## src/rtl/imem_loader_pkg.sv

```systemverilog
// Shared types and constants for the instruction-memory loader.
// The CSUM state exists only when IMEM_LOADER_CSUM_EN is defined.
package imem_loader_pkg;

    localparam int LEN_W          = 16;
    localparam int BYTES_PER_WORD = 4;

    typedef enum logic [2:0] {
        IDLE   = 3'd0,
        LEN_LO = 3'd1,
        LEN_HI = 3'd2,
        DATA   = 3'd3,
        DONE   = 3'd4,
        ERR    = 3'd5
`ifdef IMEM_LOADER_CSUM_EN
        ,
        CSUM   = 3'd6
`endif
    } loader_state_t;

endpackage

```

## src/rtl/imem_loader_word_packer.sv

```systemverilog
// Assembles little-endian 32-bit words from a byte stream and pulses
// word_valid for one cycle after the fourth byte of each group.
module word_packer
    import imem_loader_pkg::*;
(
    input  logic        clk,
    input  logic        rst,
    input  logic        clear,
    input  logic [7:0]  byte_in,
    input  logic        byte_en,
    output logic [31:0] word,
    output logic        word_valid
);

    logic [1:0]  cnt_q,   cnt_d;
    logic [31:0] word_q,  word_d;
    logic        valid_q, valid_d;

    // Shifting in from the top leaves the first byte of a group in [7:0].
    always_comb begin
        cnt_d   = cnt_q;
        word_d  = word_q;
        valid_d = 1'b0;
        if (clear) begin
            cnt_d = '0;
        end else if (byte_en) begin
            word_d  = {byte_in, word_q[31:8]};
            cnt_d   = cnt_q + 2'd1;
            valid_d = (cnt_q == 2'(BYTES_PER_WORD - 1));
        end
    end

    always_ff @(posedge clk or posedge rst) begin
        if (rst) begin
            cnt_q   <= '0;
            word_q  <= '0;
            valid_q <= 1'b0;
        end else begin
            cnt_q   <= cnt_d;
            word_q  <= word_d;
            valid_q <= valid_d;
        end
    end

    assign word       = word_q;
    assign word_valid = valid_q;

endmodule

```

## src/rtl/imem_loader.sv

```systemverilog
// Fills imem from a length-prefixed byte stream and holds the core until done.
// Define IMEM_LOADER_CSUM_EN to require a trailing XOR checksum byte.
module imem_loader
    import imem_loader_pkg::*;
#(
    parameter int ADDR_W        = 11,
    parameter bit HOLD_AT_RESET = 1'b1
) (
    input  logic              clk,
    input  logic              rst,
    input  logic              start,
    input  logic [7:0]        byte_in,
    input  logic              byte_valid,
    output logic              byte_ready,
    output logic [ADDR_W-1:0] imem_addr,
    output logic [31:0]       imem_data,
    output logic              imem_wren,
    output logic              cpu_hold,
    output logic              load_done,
    output logic              load_err
);

    localparam logic [LEN_W:0] DEPTH_L = (LEN_W+1)'(1) << ADDR_W;
`ifdef IMEM_LOADER_CSUM_EN
    localparam loader_state_t AFTER_DATA = CSUM;
`else
    localparam loader_state_t AFTER_DATA = DONE;
`endif

    loader_state_t     state_q, state_d;
    logic [LEN_W-1:0]  len_q,   len_d;
    logic [ADDR_W-1:0] wcnt_q,  wcnt_d;
    logic              hold_q,  hold_d;
    logic              done_q,  done_d;
    logic              err_q,   err_d;
`ifdef IMEM_LOADER_CSUM_EN
    logic [7:0]        xor_q,   xor_d;
`endif

    logic              accept;
    logic              last_word;
    logic              pk_clear;
    logic              pk_en;
    logic              word_valid;
    logic [31:0]       word;
    logic [LEN_W:0]    len_new;

    always_comb begin
        byte_ready = 1'b0;
        case (state_q)
            LEN_LO, LEN_HI, DATA: byte_ready = 1'b1;
`ifdef IMEM_LOADER_CSUM_EN
            CSUM:                 byte_ready = 1'b1;
`endif
            default:              byte_ready = 1'b0;
        endcase
    end

    assign accept    = byte_valid & byte_ready;
    assign imem_wren = word_valid & (state_q == DATA);
    assign last_word = (LEN_W'(wcnt_q) == len_q - LEN_W'(1));
    assign len_new   = {1'b0, byte_in, len_q[7:0]};
    // A byte arriving alongside the final write is past the program data.
    assign pk_en     = accept & (state_q == DATA) & ~(imem_wren & last_word);

    always_comb begin
        state_d  = state_q;
        len_d    = len_q;
        wcnt_d   = wcnt_q;
        hold_d   = hold_q;
        done_d   = done_q;
        err_d    = err_q;
        pk_clear = 1'b0;
`ifdef IMEM_LOADER_CSUM_EN
        xor_d    = accept ? (xor_q ^ byte_in) : xor_q;
`endif
        case (state_q)
            IDLE, DONE, ERR: begin
                if (start) begin
                    state_d  = LEN_LO;
                    len_d    = '0;
                    wcnt_d   = '0;
                    hold_d   = 1'b1;
                    done_d   = 1'b0;
                    err_d    = 1'b0;
                    pk_clear = 1'b1;
`ifdef IMEM_LOADER_CSUM_EN
                    xor_d    = '0;
`endif
                end
            end
            LEN_LO: begin
                if (accept) begin
                    len_d   = {len_q[LEN_W-1:8], byte_in};
                    state_d = LEN_HI;
                end
            end
            LEN_HI: begin
                if (accept) begin
                    len_d = len_new[LEN_W-1:0];
                    if (len_new > DEPTH_L)    state_d = ERR;
                    else if (len_new == '0)   state_d = AFTER_DATA;
                    else                      state_d = DATA;
                end
            end
            DATA: begin
                if (imem_wren) begin
                    wcnt_d = wcnt_q + 1'b1;
                    if (last_word) begin
                        state_d = AFTER_DATA;
`ifdef IMEM_LOADER_CSUM_EN
                        // Checksum byte may land in the final write cycle.
                        if (accept) state_d = (byte_in == xor_q) ? DONE : ERR;
`endif
                    end
                end
            end
`ifdef IMEM_LOADER_CSUM_EN
            CSUM: begin
                if (accept) state_d = (byte_in == xor_q) ? DONE : ERR;
            end
`endif
            default: state_d = IDLE;
        endcase
        if (state_d == DONE && state_q != DONE) begin
            done_d = 1'b1;
            hold_d = 1'b0;
        end
        if (state_d == ERR && state_q != ERR) begin
            err_d  = 1'b1;
            hold_d = 1'b1;
        end
    end

    always_ff @(posedge clk or posedge rst) begin
        if (rst) begin
            state_q <= IDLE;
            len_q   <= '0;
            wcnt_q  <= '0;
            hold_q  <= HOLD_AT_RESET;
            done_q  <= 1'b0;
            err_q   <= 1'b0;
`ifdef IMEM_LOADER_CSUM_EN
            xor_q   <= '0;
`endif
        end else begin
            state_q <= state_d;
            len_q   <= len_d;
            wcnt_q  <= wcnt_d;
            hold_q  <= hold_d;
            done_q  <= done_d;
            err_q   <= err_d;
`ifdef IMEM_LOADER_CSUM_EN
            xor_q   <= xor_d;
`endif
        end
    end

    word_packer u_packer (
        .clk        (clk),
        .rst        (rst),
        .clear      (pk_clear),
        .byte_in    (byte_in),
        .byte_en    (pk_en),
        .word       (word),
        .word_valid (word_valid)
    );

    assign imem_addr = wcnt_q;
    assign imem_data = word;
    assign cpu_hold  = hold_q;
    assign load_done = done_q;
    assign load_err  = err_q;

endmodule

```

## config.mk

```make
export PLATFORM = asap7
export DESIGN_NAME = imem_loader
export DESIGN_NICKNAME = d
export VERILOG_FILES = /design/src/rtl/imem_loader_pkg.sv /design/src/rtl/imem_loader_word_packer.sv /design/src/rtl/imem_loader.sv
export SDC_FILE = /design/constraint.sdc
export NUM_CORES = 1
export LEC_CHECK = 0
export BUFFER_PORTS_ARGS = -buffer_cell BUFx2_ASAP7_75t_R
export CORE_MARGIN = 1
export CORE_UTILIZATION = 36
export CORNER = TC
export DETAILED_ROUTE_END_ITERATION = 16
export SKIP_LAST_GASP = 1
export SYNTH_ARGS = -nofsm -noshare
export SYNTH_HDL_FRONTEND = slang
export SYNTH_SLANG_ARGS = --single-unit
```

## constraint.sdc

```tcl
# times in ps, capacitances in fF
create_clock -name clk -period 1005 [get_ports clk]
set_input_delay 150.75 -clock clk [delete_from_list [all_inputs] [get_ports clk]]
set_output_delay 150.75 -clock clk [all_outputs]
set_load 3 [all_outputs]
```

==> results.md, run 1 <==
* Top post-synthesis cells by count: DFFASRHQNx1, INVx1, AO21x1
* Largest net degree at the start of global routing at 50
* RSZ-0062 raised after global routing: false
* Crit path DAT at about 630 ps
* Req. time, crit path at 1050 ps
* CP Class: flip-flop to flip-flop
* Area share of and/or/nand/nor cells after synthesis at 16.0%
* Pwr/cell area at between 6000 and 7000 nW/um^2
* Register area share after synthesis at 47.0%
* Leak at 43.6 nW
* GPL Wtd Cong at ~0.54
* Die Y at roughly 14 um
* DRT antenna net count at 0
* Clock slew at reported path FFs at approximately 24 ps
* Core Box Area at ~150 um^2
* Longest Clk Path Bufs at 2
* Setup_tns at 0 ps
* Critical-path cell list: AND5x1 > AND4x1 > XNOR2x2 > OR5x1 > OR4x1 > BUFx3 > NAND2x1 > OA21x2
* Layout area overhead at 18.1%
* Synth Flop Type: DFFASRHQNx1
* Layout cell share with drive strength beyond 1 at a little under a third
* Final Hold Fails at 0
* Total number of vias at a little under 4k
* Crit end category: flip-flop
* Slew HR at a little over a fifth
* Async SR Flop Fraction at between 90% and 100%
* Syn avg cell area at between 0.1 and 0.15 um^2
* Worst path slowest cell: NAND2x1
* Clk Latency, worst-skew pair at 65 ps
* Max Freq at approximately 1.7 GHz
* Sw Share at roughly two fifths
* Final instance area at 64.7 um^2
* Total Wirelength at approximately 1100 um
* Yosys cell types at 37
* M4 WL at 108 um
* Placed standard-cell area at 63.1 um^2
* Max_cap viols at 0
* Post-DR wirelength/cell at around 1.8 um
* Yosys warnings at 1
* Ports at 60
* Detailed Routing Iterations Pass 1 at 3
* Most frequent cell after synthesis: DFFASRHQNx1
* M3 wire length at ~500 um
* Adder-Cell Fraction of Synth Area at 0%
* Reg2Reg Setup Slack at 418 ps
* NetSw at ~0.00017 W
* Vias in the first global route at roughly 3.5k
* Compound-Gate Fraction of Synth Area at ~22%
* Crit path max fanout at 40
* Final HPWL DP at just under 800 um
* Die area at between 200 and 250 um^2
* Slew @ Worst Pin at between 200 and 300 ps
* Remaining DRCs at 0
* Crit-path leading delay family: simple AND/OR/NAND/NOR gates
* Synth Cell Area at about 55 um^2
* Clock Skews at ~5 ps
* Worst vdd ir at about 1.2 mV
* Tcrit/Tclk final at 58.4%
* PortBufs at a little under 60
* Dpl ws at 424 ps
* Vias per inst at 6.48
* CP bufs+invs at 1
* DIE WIDTH at 14.3 um
* Setup violators final at 0
* DRT iter0 DRCs at roughly 140
* Starting Density at 36.7%
* Clk pwr share at between 10% and 20%
* Reg power frac at around a third
* Post-CTS Setup Bufs at 0
* Leading area contributor after synthesis: DFFASRHQNx1
* CTS Root Cell: BUFx4
* Total track usage at ~6.6%
* Max Slew Vio Count at 0
* Sinks on the clock net at just under 70
* Hold-fix buffers, CTS at 0
* Hold Crit Class: flip-flop to flip-flop
* Antenna cells at 0
* Max stage delay on crit path at ~130 ps
* Cts bufs inserted at 9
* # nets final at 519
* H-tree depth at 3
* First-pass GRT wire length at about 1800 um
* FP Rows at between 40 and 50
* Status: finished clean
* Setup crit start kind: flip-flop
* Crit path time final at approximately 590 ps
* CTS tree: built
* Xor/xnor share of the synthesized area at 5.56%
* Post-CTS sizing at 0
* Aggregate global routing overflow at 0
* Wire length on M2 at around 450 um
* Combinational share of power at a little over half
* Synth top area cells: DFFASRHQNx1, AO21x1, OA21x2
* Int Pwr at about 0.00026 W
* Worst setup margin at 418 ps
* Main combinational cell family by area after synthesis: compound AO/OA/AOI/OAI gates
* Synth Register Bits at around 70
* Post-synth top area share at about 47%
* Gate Count Post-Synth at around 390
-- worst reg2reg max path: cells and delay by family (launching register included) --
family | cells | stage delay (ps)
DFF | 1 | 77
AOI/OAI and AO/OA | 1 | 56
xor gates and xnor gates | 1 | 40
buffers and inverters | 1 | 48
and+or+nand+nor | 5 | 348
-- per-layer routing --
metal / part of all wire, % / vias up / track usage, %
M7: 0 / - / 0
M5: 2.0 / 0 / 1.96
M2: 42 / 2210 / 16.3
M3: 46 / 199 / 11.9
M6: 0 / 0 / 0
M4: 10 / 25 / 2.59
M1: - / 1467 / -
-- power groups by stage --
stage | registers, W | clock network (W) | logic (W)
detailed placement | 0.000144 | 0 | 0.000233
global route | 0.000143 | 0.0000593 | 0.000245
floorplan | 0.000137 | 0 | 0.000204
CTS | 0.000141 | 0.0000566 | 0.000234
global placement | 0.000143 | 0 | 0.000231
finish | 0.000141 | 0.0000554 | 0.000232
-- layout by cell type, fill, tap and decap left out, types with 10 or more instances in the layout --
master and count:
NAND2x1 11, OA21x2 37, TIEHIx1 68, XNOR2x2 14, DFFASRHQNx1 68, AO21x1 54, INVx1 66, AND2x2 11
OR3x1 10, BUFx2 59, NOR2x1 10, AND3x1 23
-- flip-flops by register name, indices dropped and copies added, names as in the netlist --
| name | flops |
|---|---|
| u_packer.word | 32 |
| len_q | 16 |
| imem_addr | 11 |
| state_q | 3 |
| u_packer.cnt_q | 2 |
| cpu_hold | 1 |
| load_done | 1 |
| load_err | 1 |
| u_packer.word_valid | 1 |
-- worst paths after layout --
kind                       cells past startpoint       from           endpoint
setup reg to reg                               8   len_q[2]  u_packer.word[22]
hold reg to reg                                1  load_done          load_done
min in group asynchronous                      2        rst   u_packer.word[5]
hold / removal                                 1  load_done          load_done
setup / recovery                               8   len_q[2]  u_packer.word[22]
max in group asynchronous                      3        rst           cpu_hold
-- cells by family after synthesis --
logic type	count (synthesis)
other	1
buffers and inverters	89
AO/OA/AOI/OAI	119
XOR/XNOR	19
AND/OR/NAND/NOR	92
flip-flops	68
-- layout make-up --
class	count	area, um^2
Tie cell	68	2.97
Timing Repair Buffer	61	4.48
Sequential cell	68	25.8
Clock inverter	6	0.583
Inverter	69	3.11
Fill cell	818	84.9
Tap cell	90	2.62
Multi-Input combinational cell	230	24.1
Clock buffer	10	1.09
-- through the flow --
step,utilization [%],total power [W],instances,hold slack [ps]
after floorplan,-,0.000341,455,55.2
after global placement,42.2,0.000375,586,57.8
after detailed placement,42.2,0.000377,586,58.9
after CTS,43.3,0.000432,602,58.4
after global routing,43.3,0.000448,602,59.8
final,43.3,0.000429,602,58.3
(Power assumes the default switching activity.)
==> run 2, diff against run 1 <==
--- a/config.mk
+++ b/config.mk
@@ -5,6 +5,7 @@
 export SDC_FILE = /design/constraint.sdc
 export NUM_CORES = 1
 export LEC_CHECK = 0
+export ABC_AREA = 1
 export BUFFER_PORTS_ARGS = -buffer_cell BUFx2_ASAP7_75t_R
 export CORE_MARGIN = 1
 export CORE_UTILIZATION = 36
==> constraint.sdc (replaced) <==
# times in ps, capacitances in fF
create_clock -name clk -period 559 [get_ports clk]
set_input_delay 83.85 -clock clk [delete_from_list [all_inputs] [get_ports clk]]
set_output_delay 83.85 -clock clk [all_outputs]
set_load 3 [all_outputs]
==> run 2 against run 1 <==
Compared with the run above:
- utilization shrank 0.17 points
- hold slack lost 12 ps
- sequential cell count did not move
- clock power up 82%
- non-clock buffer count increased by 1
- power up 120%
- first-iteration DRC count fell by 40%
- combinational power increased to 2.5 times the previous value
- register-to-register slack got worse by 340 ps
- critical path type unchanged
- critical endpoint is now u_packer.word[1]
- largest cell class is now multi-input combinational cells
- largest power group unchanged
==> results.md, run 2 <==
* Yosys cell types at 29
* Die area at approximately 220 um^2
* Post-CTS Setup Bufs at 0
* PortBufs at just under 60
* Most used routing layer: M2
* Max Freq at ~2.1 GHz
* Remaining DRCs at 0
* Sinks on the clock net at about 70
* CTS Root Cell: BUFx4
* Vias per inst at 5.89
* Max Slew Vio Count at 0
* M4 global-route usage at under 10%
* Hold Crit Class: input pin to flip-flop
* Status: finished clean
* Gate Count Post-Synth at between 400 and 500
* Synth Flop Type: DFFASRHQNx1
* Worst vdd ir at between 2 and 3 mV
* Slew @ Worst Pin at 183 ps
* Top post-synthesis cells by count: INVx1, DFFASRHQNx1, NAND2x1
* M3 usage at about an eighth
* Starting Density at 36.8%
* Async SR Flop Fraction at 100%
* Die Y at 14.9 um
* Crit path max fanout at 44
* Largest net degree at the start of global routing at 45
* Worst path slowest cell: DFFASRHQNx1
* Post-CTS sizing at 0
* RSZ-0062 raised after global routing: false
* Pwr/cell area at about 14000 nW/um^2
* Post-DR wirelength/cell at about 1.7 um
* Setup crit end: u_packer.word[1]
* Most frequent cells in the layout: INVx1, DFFASRHQNx1, TIEHIx1
* Crit end category: flip-flop
* Tcrit/Tclk final at between 80 and 90%
* Cts bufs inserted at 9
* Synth top area cells: DFFASRHQNx1, NAND2x1, OAI21x1
* Total Wirelength at between 1000 and 1500 um
* Reg area at about 26 um^2
* GR Layer Usage M2 at roughly 14%
* Total number of vias at 3908
* Final HPWL DP at roughly 890 um
* Ports at 60
* First-pass GRT wire length at between 1500 and 2000 um
* Crit path time final at approximately 480 ps
* CTS tree: built
* GPL Wtd Cong at about 0.54
* Hold-fix buffers, CTS at 0
* FF-to-FF path depth at 13
* RR Startpoint: len_q[0]
* Hold slack at approximately 46 ps
* Clock slew at reported path FFs at around 23 ps
* Reg2Reg Setup Slack at a little over 80 ps
* Leading area contributor after synthesis: DFFASRHQNx1
* Clock Skews at about 4.4 ps
* Layout area overhead at 17.1%
* Yosys warnings at 1
* CP Class: flip-flop to flip-flop
* Setup violators final at 0
* Leak at between 40 and 50 nW
* Synth Cell Area at ~60 um^2
* Most frequent cell after synthesis: INVx1
* Detailed Routing Iterations Pass 1 at 4
* Vias in the first global route at about 3.8k
* Max stage delay on crit path at between 80 and 90 ps
* Aggregate global routing overflow at 0
* Fillers at slightly below 900
* Core Box Area at approximately 160 um^2
* Antenna cells at 0
* Commonest non-fill, non-tap cell in the layout: INVx1
* Post-synth top area share at between 40% and 50%
* # nets final at 577
* DIE WIDTH at between 10 and 15 um
* Setup_tns at 0 ps
* Synth Register Bits at 68
* Slew HR at a little over two fifths
* Final Hold Fails at 0
* Crit path from: len_q[0]
* Longest Clk Path Bufs at 2
* DRT iter0 DRCs at between 80 and 90
* R2r endpoint: u_packer.word[1]
* DRT antenna net count at 0
* Layout cell share with drive strength beyond 1 at about 21%
* H-tree depth at 3
* Crit path DAT at 522 ps
* Largest register FFs at 32
* FP Rows at between 40 and 50
* Max_cap viols at 0
* Clk Latency, worst-skew pair at 64 ps
* Area of the multi-input gates at between 20 and 30 um^2
* Total track usage at 6.36%
* Register area share after synthesis at approximately 43%
* Setup crit start kind: flip-flop
* Syn avg cell area at 0.138 um^2
* Critical-path cell list: NAND2x2 > NOR2x2 > NAND2x2 > NOR2x2 > NAND2x1 > XOR2x1 > NOR3x1 > NAND2x1 > OAI21x1 > NOR2x2 > BUFx10 > NAND2x1 > OAI21x1
* Req. time, crit path at between 600 and 700 ps
[run 2: critical path, delay by kind of cell, from the launching register on]
kind	cells	cell delay, ps
and+or+nand+nor	9	234
DFF	1	87
AOI/OAI and AO/OA	2	35
xor gates and xnor gates	1	32
buffers and inverters	1	49
[run 2: area by class of cell]
type / instances / area share, %
clock buffer: 13 / 2.05
clock inverter: 3 / 0.332
inverter: 92 / 5.74
multi-input combinational: 264 / 40.4
sequential: 68 / 36.7
tap: 94 / 3.90
tie: 68 / 4.23
timing repair buffer: 62 / 6.66
[run 2: per-layer routing]
metal / vias up / routed length [um]
M1: 1536 / -
M2: 2132 / 410
M3: 177 / 570
M4: 63 / 75
M5: 0 / 51
M6: 0 / 0
M7: - / 0
[run 2: kinds of logic after synthesis]
logic type | count (synthesis) | share of synthesized area [%]
xor+xnor | 20 | 5.37
flops | 68 | 42.9
compound gates | 87 | 16.1
simple gates | 157 | 25.9
buf+inv | 103 | 9.64
other cells | 1 | 0.0729
[run 2: worst min-delay path by stage]
| stage | start | cells after the start | slack, ps | to |
|---|---|---|---|---|
| global route | byte_in[3] | 3 | 43 | u_packer.word[27] |
| finish | byte_in[3] | 3 | 46 | u_packer.word[27] |
| CTS | byte_in[3] | 3 | 45 | u_packer.word[27] |
| global placement | u_packer.word[9] | 1 | 56 | u_packer.word[9] |
| detailed placement | u_packer.word[18] | 1 | 57 | u_packer.word[18] |
| floorplan | u_packer.word[16] | 1 | 55 | u_packer.word[16] |
[run 2: metrics by stage]
step / power, W / cells / setup WS (ps) / area [um^2] / utilization, %
after global placement: 0.000852 / 648 / 93.0 / 68.6 / 42.1
after global routing: 0.000992 / 664 / 67.6 / 70.3 / 43.1
after CTS: 0.000957 / 664 / 90.6 / 70.3 / 43.1
final: 0.000951 / 664 / 81.4 / 70.3 / 43.1
after floorplan: 0.000776 / 503 / 157 / 63.0 / -
after detailed placement: 0.000857 / 648 / 88.6 / 68.6 / 42.1
[run 2: where the power goes]
| part | total, W | switching (W) | internal [W] |
|---|---|---|---|
| Sequential | 0.000268 | 0.0000594 | 0.000209 |
| Clock | 0.000101 | 0.0000527 | 0.0000480 |
| Combinational | 0.000582 | 0.000350 | 0.000232 |
==> run 3, diff against run 2 <==
--- a/config.mk
+++ b/config.mk
@@ -11,6 +11,7 @@
 export CORE_UTILIZATION = 36
 export CORNER = TC
 export DETAILED_ROUTE_END_ITERATION = 16
+export REMOVE_ABC_BUFFERS = 1
 export SKIP_LAST_GASP = 1
 export SYNTH_ARGS = -nofsm -noshare
 export SYNTH_HDL_FRONTEND = slang
==> run 3 against run 2 <==
Compared with the run above:
- count of clock-buffer cells in the layout down 3
- non-clock buffer count stayed put
- clock power about the same
- largest cell class unchanged
- highest routed layer unchanged
- final area did not move
- first-iteration DRC count down 13%
- via count is 1.0% lower
- utilization unchanged
- die area unchanged
- maximum frequency up 2.0%
- clock skew is 0.12 ps lower
- hold slack worse by 1.4 ps
- register-to-register slack improved by 9 ps
==> results.md, run 3 (synthesis gave the netlist of run 2 again) <==
* Layout cell share with drive strength beyond 1 at about 21%
* Clk Latency, worst-skew pair at 65 ps
* Most frequent cells in the layout: INVx1, DFFASRHQNx1, TIEHIx1
* Max_cap viols at 0
* Max Slew Vio Count at 0
* Hold-fix buffers, CTS at 0
* # nets final at about 580
* Max stage delay on crit path at 88 ps
* Combinational share of power at about three fifths
* Final Hold Fails at 0
* DIE WIDTH at about 15 um
* Vias per inst at around 5.8
* Max Freq at between 2 and 2.5 GHz
* Antenna cells at 0
* First-pass GRT wire length at approximately 1800 um
* Die area at roughly 220 um^2
* Total number of vias at just under 4k
* Clk pwr share at a little over a tenth
* Fillers at between 800 and 900
* Aggregate global routing overflow at 0
* Tcrit/Tclk final at 83.8%
* Hold Crit Class: input pin to flip-flop
* Vias in the first global route at 3688
* Ports at 60
* Starting Density at 36.8%
* Crit path DAT at 514 ps
* Core Box Area at between 150 and 200 um^2
* FP Rows at between 40 and 50
* Slew @ Worst Pin at about 240 ps
* Detailed Routing Iterations Pass 1 at 4
* Final HPWL DP at around 840 um
* DRT iter0 DRCs at just over 70
* Int Pwr at between 0.0004 and 0.0005 W
* Final instance area at 70.3 um^2
* Clock Skews at between 4 and 5 ps
* Cts bufs inserted at 9
* Leak at ~46 nW
* Largest register FFs at 32
* Crit end category: flip-flop
* PortBufs at just under 60
* CP Class: flip-flop to flip-flop
* Setup violators final at 0
* GPL Wtd Cong at approximately 0.54
* Total track usage at 6.32%
* CTS Root Cell: BUFx4
* Largest net degree at the start of global routing at 53
* H-tree depth at 3
* Longest Clk Path Bufs at 2
* Commonest non-fill, non-tap cell in the layout: INVx1
* Worst vdd ir at about 2.9 mV
* Post-DR wirelength/cell at ~1.6 um
* Reg power frac at 28.4%
* RSZ-0062 raised after global routing: false
* DRT antenna net count at 0
* CTS tree: built
* Sinks on the clock net at 68
* Critical-path cell list: NAND2x2 > NOR2x2 > NAND2x2 > NOR2x2 > NAND2x1 > XOR2x1 > NOR3x1 > NAND2x1 > OAI21x1 > NOR2x2 > BUFx6f > NAND2x1 > OAI21x1
* Remaining DRCs at 0
* Crit path time final at around 470 ps
* Req. time, crit path at around 600 ps
* Slew HR at 25.7%
* Layout area overhead at 17.1%
* Status: finished clean
* Sw Share at between 40% and 50%
* Worst path slowest cell: DFFASRHQNx1
* Post-CTS sizing at 0
* Clock slew at reported path FFs at 25 ps
* Post-CTS Setup Bufs at 0
* Placed standard-cell area at 68.6 um^2
* Total Wirelength at ~1100 um
* Setup crit start kind: flip-flop
* Die Y at 14.9 um
* NetSw at between 0.0004 and 0.0005 W
* Pwr/cell area at approximately 13000 nW/um^2
* Setup_tns at 0 ps
* Crit path max fanout at 29
[run 3: changes by cell type in the layout (fill, tap and decap cells not counted), sizes merged]
cell,before,now
INV,95,98
BUF,75,72
[run 3: final timing paths]
path                                   startpoint                 to  slack, ps  cells after the start
worst max-delay path                     len_q[0]   u_packer.word[5]         91                     13
worst min-delay path                   byte_in[3]  u_packer.word[27]         45                      3
worst max register to register           len_q[0]   u_packer.word[5]         91                     13
worst min register to register  u_packer.word[17]  u_packer.word[17]         55                      1
max in group asynchronous                     rst           load_err        371                      3
min in group asynchronous                     rst  u_packer.word[10]         73                      2
[run 3: power by group through the flow]
stage	combinational, W	sequential [W]	clock (W)
after CTS	0.000583	0.000270	0.000103
after detailed placement	0.000581	0.000274	0
after global placement	0.000578	0.000273	0
final	0.000577	0.000269	0.000100
after global routing	0.000610	0.000274	0.000108
after floorplan	0.000497	0.000266	0
[run 3: metal layers]
| layer | up-vias | GRT usage, % | wire length, um |
|---|---|---|---|
| M5 | 0 | 2.76 | 48 |
| M7 | - | 0 | 0 |
| M3 | 148 | 11.8 | 520 |
| M2 | 2137 | 14.8 | 454 |
| M6 | 0 | 0 | 0 |
| M4 | 46 | 1.76 | 71 |
| M1 | 1536 | - | - |
[run 3: final cells by class]
cell class	count	area, um^2	area share, %
inverter	92	4.04	5.74
timing repair buffer	62	4.68	6.66
tie	68	2.97	4.23
clock inverter	6	0.583	0.830
sequential	68	25.8	36.7
multi-input combinational	264	28.4	40.4
clock buffer	10	1.09	1.56
tap	94	2.74	3.90
[run 3: metrics by stage]
step           std cells  power (W)  setup slack (ps)  util [%]  hold slack [ps]
4_1_cts              664   0.000955              94.1      43.1             42.6
5_1_grt              664   0.000992              67.3      43.1             40.5
6_report             664   0.000946              90.6      43.1             44.7
3_3_place_gp         648   0.000851              96.7      42.1             56.4
3_5_place_dp         648   0.000855              90.3      42.1             56.5
2_1_floorplan        492   0.000763              29.8         -             54.9
[run 3: critical path, delay by kind of cell, from the launching register on]
| family | cells | cell delay [ps] |
|---|---|---|
| AND/OR/NAND/NOR | 9 | 232 |
| flip-flops | 1 | 88 |
| buffers and inverters | 1 | 48 |
| AO/OA/AOI/OAI | 2 | 34 |
| XOR/XNOR | 1 | 31 |
